`src/rtl/pc_fetch_queue_pkg.sv`:
```
// Shared widths, reset address and redirect-source helper for the fetch front end.
package pc_fetch_queue_pkg;

    localparam int          XLEN          = 32;
    localparam logic [31:0] CPU_RST_ADDR  = 32'h0000_0000;
    localparam int          INST_BYTE_NUM = 4;
    localparam logic [31:0] RST_ADDR      = CPU_RST_ADDR;
    localparam int          INST_BYTES    = INST_BYTE_NUM;
    localparam int          OT_DEPTH      = 4;

    typedef enum logic [1:0] {
        RD_NONE,
        RD_BJ,
        RD_MRET,
        RD_EXP
    } redir_e;

    // Exception beats mret, mret beats branch/jump.
    function automatic redir_e redir_sel(input logic exp_f, input logic mret_f, input logic bj_f);
        if (exp_f)  return RD_EXP;
        if (mret_f) return RD_MRET;
        if (bj_f)   return RD_BJ;
        return RD_NONE;
    endfunction

endpackage

```
`src/rtl/fetch_entry_ram.sv`:
```
// Outstanding-fetch entry store: head (pop), tail (alloc) and fill pointers over
// OT_DEPTH slots of {pc, inst, done, stale}.
module fetch_entry_ram #(
    parameter int XLEN     = pc_fetch_queue_pkg::XLEN,
    parameter int OT_DEPTH = pc_fetch_queue_pkg::OT_DEPTH
) (
    input  logic                       clk,
    input  logic                       rst,
    input  logic                       alloc_i,
    input  logic [XLEN-1:0]            alloc_pc_i,
    input  logic                       fill_i,
    input  logic [XLEN-1:0]            fill_data_i,
    input  logic                       pop_i,
    input  logic                       flush_i,
    output logic [XLEN-1:0]            head_pc_o,
    output logic [XLEN-1:0]            head_inst_o,
    output logic                       head_done_o,
    output logic                       head_stale_o,
    output logic [$clog2(OT_DEPTH):0]  cnt_o
);
    import pc_fetch_queue_pkg::*;

    localparam int PW = $clog2(OT_DEPTH);
    localparam int CW = PW + 1;

    logic [XLEN-1:0]     pc_q   [OT_DEPTH];
    logic [XLEN-1:0]     inst_q [OT_DEPTH];
    logic [OT_DEPTH-1:0] done_q, done_d, stale_q, stale_d;
    logic [PW-1:0]       head_q, head_d, tail_q, tail_d, fill_q, fill_d;
    logic [CW-1:0]       cnt_q, cnt_d, ucnt_q, ucnt_d;
    logic                do_alloc, do_fill, do_pop;

    // Entries fill strictly in order, so [head, fill) are done and [fill, tail) are not.
    assign do_alloc = alloc_i && !flush_i && (cnt_q != CW'(OT_DEPTH));
    assign do_fill  = fill_i && (ucnt_q != '0);
    assign do_pop   = pop_i && !flush_i && (cnt_q != '0);

    always_comb begin
        done_d  = done_q;
        stale_d = flush_i ? (stale_q | ~done_q) : stale_q;
        if (do_alloc) begin
            done_d[tail_q]  = 1'b0;
            stale_d[tail_q] = 1'b0;
        end
        if (do_fill) done_d[fill_q] = 1'b1;

        tail_d = tail_q + PW'(do_alloc);
        fill_d = fill_q + PW'(do_fill);
        ucnt_d = ucnt_q + CW'(do_alloc) - CW'(do_fill);
        // Flush drops every done entry; the undone ones stay until their response lands.
        head_d = flush_i ? fill_q : head_q + PW'(do_pop);
        cnt_d  = flush_i ? ucnt_q : cnt_q + CW'(do_alloc) - CW'(do_pop);
    end

    always_ff @(posedge clk) begin
        if (rst) begin
            head_q  <= '0;
            tail_q  <= '0;
            fill_q  <= '0;
            cnt_q   <= '0;
            ucnt_q  <= '0;
            done_q  <= '0;
            stale_q <= '0;
        end else begin
            head_q  <= head_d;
            tail_q  <= tail_d;
            fill_q  <= fill_d;
            cnt_q   <= cnt_d;
            ucnt_q  <= ucnt_d;
            done_q  <= done_d;
            stale_q <= stale_d;
        end
    end

    always_ff @(posedge clk) begin
        if (do_alloc) pc_q[tail_q]   <= alloc_pc_i;
        if (do_fill)  inst_q[fill_q] <= fill_data_i;
    end

    assign head_pc_o    = pc_q[head_q];
    assign head_inst_o  = inst_q[head_q];
    assign head_done_o  = (cnt_q != '0) && done_q[head_q];
    assign head_stale_o = stale_q[head_q];
    assign cnt_o        = cnt_q;

endmodule

```
`src/rtl/pc_fetch_queue.sv`:
```
// Fetch PC generator with redirect muxing, request handshake and an in-order
// outstanding-fetch queue that drops responses belonging to flushed requests.
module pc_fetch_queue #(
    parameter int              XLEN       = pc_fetch_queue_pkg::XLEN,
    parameter logic [XLEN-1:0] RST_ADDR   = XLEN'(pc_fetch_queue_pkg::RST_ADDR),
    parameter int              INST_BYTES = pc_fetch_queue_pkg::INST_BYTES,
    parameter int              OT_DEPTH   = pc_fetch_queue_pkg::OT_DEPTH
) (
    input  logic            clk,
    input  logic            rst,
    input  logic            if_valid,
    input  logic            exp_flag,
    input  logic [XLEN-1:0] exp_addr,
    input  logic            mret_flag,
    input  logic [XLEN-1:0] mret_addr,
    input  logic            bj_flag,
    input  logic [XLEN-1:0] bj_addr,
    input  logic            pipe_stall,
    output logic            req_valid,
    input  logic            req_ready,
    output logic [XLEN-1:0] req_addr,
    input  logic            rsp_valid,
    input  logic [XLEN-1:0] rsp_data,
    output logic            inst_valid,
    input  logic            inst_ready,
    output logic [XLEN-1:0] inst,
    output logic [XLEN-1:0] inst_pc,
    output logic [XLEN-1:0] pc_o
);
    import pc_fetch_queue_pkg::*;

    localparam int CW = $clog2(OT_DEPTH) + 1;

    logic [XLEN-1:0] pc_q, pc_d;
    logic [XLEN-1:0] head_pc, head_inst;
    logic            head_done, head_stale;
    logic [CW-1:0]   cnt;
    redir_e          redir;
    logic            flush, full, accept, pop;

    assign redir  = redir_sel(exp_flag, mret_flag, bj_flag);
    assign flush  = (redir != RD_NONE);
    assign full   = (cnt == CW'(OT_DEPTH));

    assign req_valid  = !rst && if_valid && !pipe_stall && !flush && !full;
    assign req_addr   = pc_q;
    assign accept     = req_valid && req_ready;

    assign inst_valid = !rst && !flush && head_done && !head_stale;
    assign inst       = rst ? '0 : head_inst;
    assign inst_pc    = rst ? '0 : head_pc;
    // Stale heads retire on their own the cycle after their response lands.
    assign pop        = (inst_valid && inst_ready) || (head_done && head_stale);

    always_comb begin
        pc_d = pc_q;
        case (redir)
            RD_EXP:  pc_d = exp_addr;
            RD_MRET: pc_d = mret_addr;
            RD_BJ:   pc_d = bj_addr;
            default: if (accept) pc_d = pc_q + XLEN'(INST_BYTES);
        endcase
    end

    always_ff @(posedge clk) begin
        if (rst) pc_q <= RST_ADDR;
        else     pc_q <= pc_d;
    end

    assign pc_o = pc_q;

    fetch_entry_ram #(
        .XLEN     (XLEN),
        .OT_DEPTH (OT_DEPTH)
    ) u_ram (
        .clk          (clk),
        .rst          (rst),
        .alloc_i      (accept),
        .alloc_pc_i   (pc_q),
        .fill_i       (rsp_valid),
        .fill_data_i  (rsp_data),
        .pop_i        (pop),
        .flush_i      (flush),
        .head_pc_o    (head_pc),
        .head_inst_o  (head_inst),
        .head_done_o  (head_done),
        .head_stale_o (head_stale),
        .cnt_o        (cnt)
    );

endmodule
```
`config.mk`:
```
export PLATFORM = asap7
export DESIGN_NAME = pc_fetch_queue
export DESIGN_NICKNAME = d
export VERILOG_FILES = /design/src/rtl/pc_fetch_queue_pkg.sv /design/src/rtl/fetch_entry_ram.sv /design/src/rtl/pc_fetch_queue.sv
export SDC_FILE = /design/constraint.sdc
export NUM_CORES = 1
export LEC_CHECK = 0
export ABC_AREA = 1
export BUFFER_PORTS_ARGS = -buffer_cell BUFx4_ASAP7_75t_R
export CORE_ASPECT_RATIO = 1.5
export CORE_MARGIN = 1.5
export CORE_UTILIZATION = 40
export CORNER = BC
export CTS_CLUSTER_DIAMETER = 8
export DETAILED_ROUTE_END_ITERATION = 6
export GPL_ROUTABILITY_DRIVEN = 0
export HOLD_SLACK_MARGIN = 8.0
export PLACE_DENSITY_LB_ADDON = 0.08
export SETUP_SLACK_MARGIN = 10.0
export SKIP_CTS_REPAIR_TIMING = 1
export SYNTH_ARGS = -nofsm -noshare
export SYNTH_HDL_FRONTEND = slang
export SYNTH_SLANG_ARGS = --single-unit
export TNS_END_PERCENT = 5
```
`constraint.sdc`:
```
# times in ps, capacitances in fF
create_clock -name clk -period 250 [get_ports clk]
set_input_delay 12.5 -clock clk [delete_from_list [all_inputs] [get_ports clk]]
set_output_delay 12.5 -clock clk [all_outputs]
set_load 2 [all_outputs]
```
==> results of run 1 <==
[power by group through the flow]
stage / clock network (mW) / logic [mW] / registers (mW)
floorplan: 0 / 1.70 / 3.05
global placement: 0 / 2.15 / 3.07
detailed placement: 0 / 2.15 / 3.08
CTS: 1.71 / 2.16 / 3.01
global route: 1.76 / 2.61 / 3.04
finish: 1.69 / 2.50 / 3.01
[synth_stat cells]
master    number
NAND2x2        1
INVx2          5
AND3x4         2
OAI21x1       14
BUFx6f        12
AND2x4         1
AND3x1        35
OA211x2        8
NOR2x2         2
AO221x1       15
XOR2x2         5
NOR2x1       295
INVx1         63
NAND2x1       37
AO32x1        23
OA21x2        36
OAI22x1        1
BUFx2        147
BUFx3          7
OR4x1          1
AO21x1       557
OR3x1          1
BUFx5          1
OA22x2         1
BUFx12f        2
NAND3x1        6
NOR3x1         1
AO22x1         6
AND2x2        16
AOI211x1       9
NOR3x2         1
AND4x2         1
AOI21x1       92
FAx1           1
DFFHQNx1     308
[critical path: stages, from the launching register on]
cell and delay (ps):
DFFHQNx3 67, BUFx3 22, BUFx10 24, AO21x1 25
AOI21x1 12, BUFx4f 20
[state kept, by name, summed over array words and instances, names as in the netlist, 3 cells and up]
signal / count
u_ram.pc_q: 128
u_ram.cnt_o: 3
u_ram.stale_q: 4
pc_o: 32
u_ram.ucnt_q: 3
u_ram.done_q: 4
u_ram.inst_q: 128
[per-stage QoR]
| stage | setup TNS, ps | instance area (um^2) | hold WS [ps] |
|---|---|---|---|
| CTS | -2165 | 253 | -43.5 |
| global placement | 0 | 244 | 35.2 |
| finish | -389 | 282 | 10.0 |
| detailed placement | 0 | 244 | 35.4 |
| global route | -1023 | 282 | 7.56 |
| floorplan | 0 | 217 | 16.1 |
[area by class of cell]
type,instances,area [um^2],area share
multi-input cells,1168,111,0.391
flip-flops and latches,308,89.9,0.318
repair buffers,681,63.3,0.224
clock buffers,28,7.86,0.0278
well taps,210,6.12,0.0217
inverters,68,3.13,0.0111
clock inverters,6,1.60,0.00568
repair inverters,1,0.0875,0.000310
[path summary, 6_finish.rpt]
kind / startpoint / end / slack (ps) / depth (start not counted)
setup / recovery: u_ram.head_q[0] / inst[7] / -10 / 5
hold / removal: mret_addr[0] / pc_o[0] / 10 / 5
setup reg to reg: u_ram.head_q[0] / u_ram.cnt_o[1] / -5 / 13
hold reg to reg: pc_o[22] / pc_o[22] / 46 / 2
[logic make-up (layout without fill, tap and decap cells)]
family,after synthesis,after routing
XOR/XNOR,5,5
AND/OR/NAND/NOR,400,400
adder cells (fa/ha/maj),1,1
flip-flops,308,308
AO/OA/AOI/OAI,762,762
buffers and inverters,237,784
[metal layers]
metal,global-route usage,wire [um]
M7,0,0
M6,0,2
M5,0.0141,107
M4,0.0328,539
M3,0.188,2990
M2,0.208,2320
==> metrics.cfg, run 1 <==
[outcome]
status = complete, but fails checks
violations = negative setup slack

[clocking]
cts.sinks = 308
cts_buffers = 19
clockBufferDepth = 3
cts_root_buffer = BUFx8
clkTransAtPathRegs_ps = 15
clk_latency_ps = 71
cts_tree = done
htreeDepth = 1

[die]
die_h_um = 31.5
core_um2 = 537
start_util = 0.404
rows = 105
io_pins = 268
dieArea_um2 = 694
die_w_um = 22.0

[power]
p_clk_frac = 0.235
intPower_mw = 5.07
netSwitchingFraction = 0.296
finalPower_mw = 7.20
peakVddDrop_uv = 7160
powerDensity_nw_per_um2 = 25500
p_switching_mw = 2.13
p_leak_nw = 178
combPwrFrac = 0.347
p_seq_frac = 0.419

[sta]
rsz0062_at_grt = yes
finalHoldViolCount = 0
slew_headroom = 0.333
timing.final.max_slew_violations = 0
fin_skew_ps = 8.20
worstMarginPinSlew_ps = 214
clock.fmax_mhz = 3840
setup_slack_ps = -10.1
finalCritPeriodShare = 1.04
fin_crit_ps = 260
final-setup-viol-count = 66

[finish]
drive_above_1_share = 0.356
syn_to_final_growth_pct = 30.2
antenna-diode-count = 0
fin_cells = 2470
fin_util = 0.526
final_common_cell = AO21x1
final_cell_mix = 557 x AO21x1, 337 x BUFx2, 306 x DFFHQNx1
fin_nets = 2386
fill_cells = 2766

[global_route]
first_global_vias = 14700
grt_max_degree = 89
grt_pass1_wl_um = 8230
grt_overflow_total = 0
grt_use_total = 0.0913

[yosys]
synth-simple-area-share = 0.167
ys_types = 35
synth-compound-area-share = 0.337
ys_ff_latch = 308
synthAdderAreaFrac = 0.000941
yosysTopAreaCellShare = 0.414
yosys-top-cells-area = DFFHQNx1 41%, AO21x1 22%, NOR2x1 12%
yosysWarnings = 1
synthesis.area_um2 = 217
synth_cells = 1713
syn_nets = 1852
yosys.area.top_type = DFFHQNx1
synth.yosys.seq_area_share = 0.414
synth_comb_area_leader = compound AO/OA/AOI/OAI gates
syn-mean-instance-area_um2 = 0.127
synth-xor-area-share = 0.00369

[place]
port_buffers = 267
place_inst = 2082
dp_slack_ps = 16.5
post-dp-hpwl_um = 3650

[drt]
drc = 0
drtIter0Drc = 283
vias_per_cell = 6.97
vias = 17200
wl_per_cell_um = 2.41
drt_first_pass_iters = 4
ant_nets = 0
drt_wl_total_um = 5950

[setup_path]
critPathLaunchType = flip-flop
crit_path_end_kind = primary output
worst_ep_arrival_time_ps = 248
cp.required_ps = 238
cp_max_fo = 44
crit_type = flip-flop to primary output

[min_path]
holdCritPathClass = input pin to flip-flop

[run]
cap_violations = 0

No activity file was read; power rests on OpenSTA's default activity.
==> run 2, diff against run 1 <==
==> constraint.sdc (replaced) <==
# times in ps, capacitances in fF
create_clock -name clk -period 250 [get_ports clk]
set_input_delay 25 -clock clk [delete_from_list [all_inputs] [get_ports clk]]
set_output_delay 25 -clock clk [all_outputs]
set_load 2 [all_outputs]
==> run 2 against run 1 <==
The run still ends with negative setup slack unresolved. Utilization fell by 1.3 points. First-iteration DRC count fell by 11%. Worst setup slack got worse by 17 ps. Critical path depth rose by 1. Cell count fell by 3.2%. Routed wire length fell by 1.5%. Clock skew fell by 0.71 ps. Via count fell by 1.4%. Critical path type unchanged. Critical endpoint is now inst[24].
==> metrics.cfg, run 2 (same netlist as run 1, synthesis figures left out) <==
[global_route]
first_global_vias = 14600  ; -0.62%
grt_max_degree = 83  ; -6.7%
grt_use_total = 0.0917  ; +0.000385
grt_pass1_wl_um = 8230  ; about the same
grt_overflow_total = 0  ; unchanged

[drt]
drtIter0Drc = 251  ; -11%
vias_per_cell = 7.10  ; +1.8%
drc = 0  ; unchanged
drt_wl_total_um = 5870  ; -1.5%
vias = 17000  ; -1.4%
drt_first_pass_iters = 4  ; unchanged
wl_per_cell_um = 2.45  ; +1.8%
ant_nets = 0  ; unchanged

[place]
port_buffers = 267  ; unchanged
dp_slack_ps = 6.60  ; -9.85 ps
place_inst = 2090  ; +0.38%
post-dp-hpwl_um = 3780  ; +3.3%

[outcome]
status = complete, but fails checks
violations = negative setup slack

[power]
p_leak_nw = 174  ; -2.1%
peakVddDrop_uv = 7660  ; +6.9%
finalPower_mw = 6.99  ; -2.9%
powerDensity_nw_per_um2 = 25400  ; -0.45%

[sta]
worstMarginPinSlew_ps = 202  ; -11.6 ps
finalHoldViolCount = 0  ; unchanged
fin_crit_ps = 277  ; +16.6 ps
fin_skew_ps = 7.49  ; -0.712 ps
setup_slack_ps = -26.7  ; -16.6 ps
rsz0062_at_grt = yes
timing.final.max_slew_violations = 0  ; unchanged
final-setup-viol-count = 67  ; +1.5%
clock.fmax_mhz = 3610  ; -6.0%
slew_headroom = 0.369  ; +0.0363
setup_tns_ps = -1383  ; -994 ps
finalCritPeriodShare = 1.11  ; +0.0664

[setup_path]
worst_ep_arrival_time_ps = 252  ; +4 ps
crit_path_end_kind = primary output
cp.required_ps = 225  ; -12 ps
r2r_slack_ps = -5  ; about the same
cp_max_fo = 20  ; -55%
critPathLaunchType = flip-flop
crit_type = flip-flop to primary output
reg2reg_to = u_ram.cnt_o[1]
r2r_start = u_ram.head_q[0]
rr_worst_depth = 13  ; unchanged

[die]
die_w_um = 22.0  ; unchanged
start_util = 0.404  ; unchanged
die_h_um = 31.5  ; unchanged
rows = 105  ; unchanged
core_um2 = 537  ; unchanged
dieArea_um2 = 694  ; unchanged
io_pins = 268  ; unchanged

[finish]
drive_above_1_share = 0.333  ; -0.0224
antenna-diode-count = 0  ; unchanged
syn_to_final_growth_pct = 27.0
final_common_cell = AO21x1
final_cell_mix = 557 x AO21x1, 306 x DFFHQNx1, 295 x NOR2x1
fin_nets = 2308  ; -3.3%
fin_cells = 2391  ; -3.2%
fin_util = 0.513  ; -0.0127

[clocking]
clockBufferDepth = 3  ; unchanged
cts_root_buffer = BUFx8
htreeDepth = 1  ; unchanged
clkTransAtPathRegs_ps = 15  ; about the same
cts_buffers = 19  ; unchanged
clk_latency_ps = 70  ; about the same
cts.sinks = 308  ; unchanged
cts_tree = done

[min_path]
min_from = mret_addr[22]
whs_endpoint = pc_o[22]
holdPathStages = 6  ; +1
holdCritPathClass = input pin to flip-flop

[run]
cap_violations = 0  ; unchanged

-- run 2: cell types whose count changed in the layout (fill, tap and decap cells not counted), moves of 3 or more --
| cell | delta |
|---|---|
| BUFx6f | +3 |
| INVx6 | +4 |
| BUFx24 | -5 |
| BUFx12f | +3 |
| BUFx3 | +6 |
| BUFx2 | -92 |
-- run 2: cell type report --
type	count	area [um^2]
Timing Repair inverter	1	0.117
Fill cell	2812	262
Sequential cell	308	89.9
Timing Repair Buffer	603	57.9
Inverter	68	3.15
Clock buffer	24	6.39
Tap cell	210	6.12
Multi-Input combinational cell	1168	111
Clock inverter	9	1.57
-- run 2: metrics by stage --
stage,hold slack (ps),area (um^2)
global route,8.03,276
global placement,45.3,244
finish,10.3,276
CTS,-30.1,252
floorplan,28.6,217
detailed placement,45.2,244
-- run 2: critical path, cell delays in order (launching register included) --
cell and delay [ps]:
DFFHQNx3 69, BUFx3 23, BUFx10 20, AO21x1 19, AO21x1 18, AOI21x1 11
BUFx4f 19
-- run 2: worst max-delay path by stage --
stage / from / endpoint / slack [ps] / cells after the start
after global placement: mret_flag / u_ram.cnt_o[1] / 9 / 11
after floorplan: pc_o[3] / pc_o[31] / 28 / 9
after global routing: u_ram.head_q[0] / inst_pc[18] / -35 / 5
after detailed placement: mret_flag / u_ram.cnt_o[1] / 7 / 11
final: u_ram.head_q[0] / inst[24] / -27 / 6
after CTS: u_ram.head_q[1] / inst[29] / -46 / 5
-- run 2: power by group --
part | internal, mW | switching (mW)
Combinational | 1.45 | 1.04
Clock | 0.751 | 0.741
Sequential | 2.69 | 0.326
-- run 2: per-layer routing --
metal | global-route usage | wire length, um
M7 | 0 | 0
M4 | 0.0333 | 523
M5 | 0.0164 | 114
M2 | 0.208 | 2300
M3 | 0.187 | 2920
M6 | 0 | 0
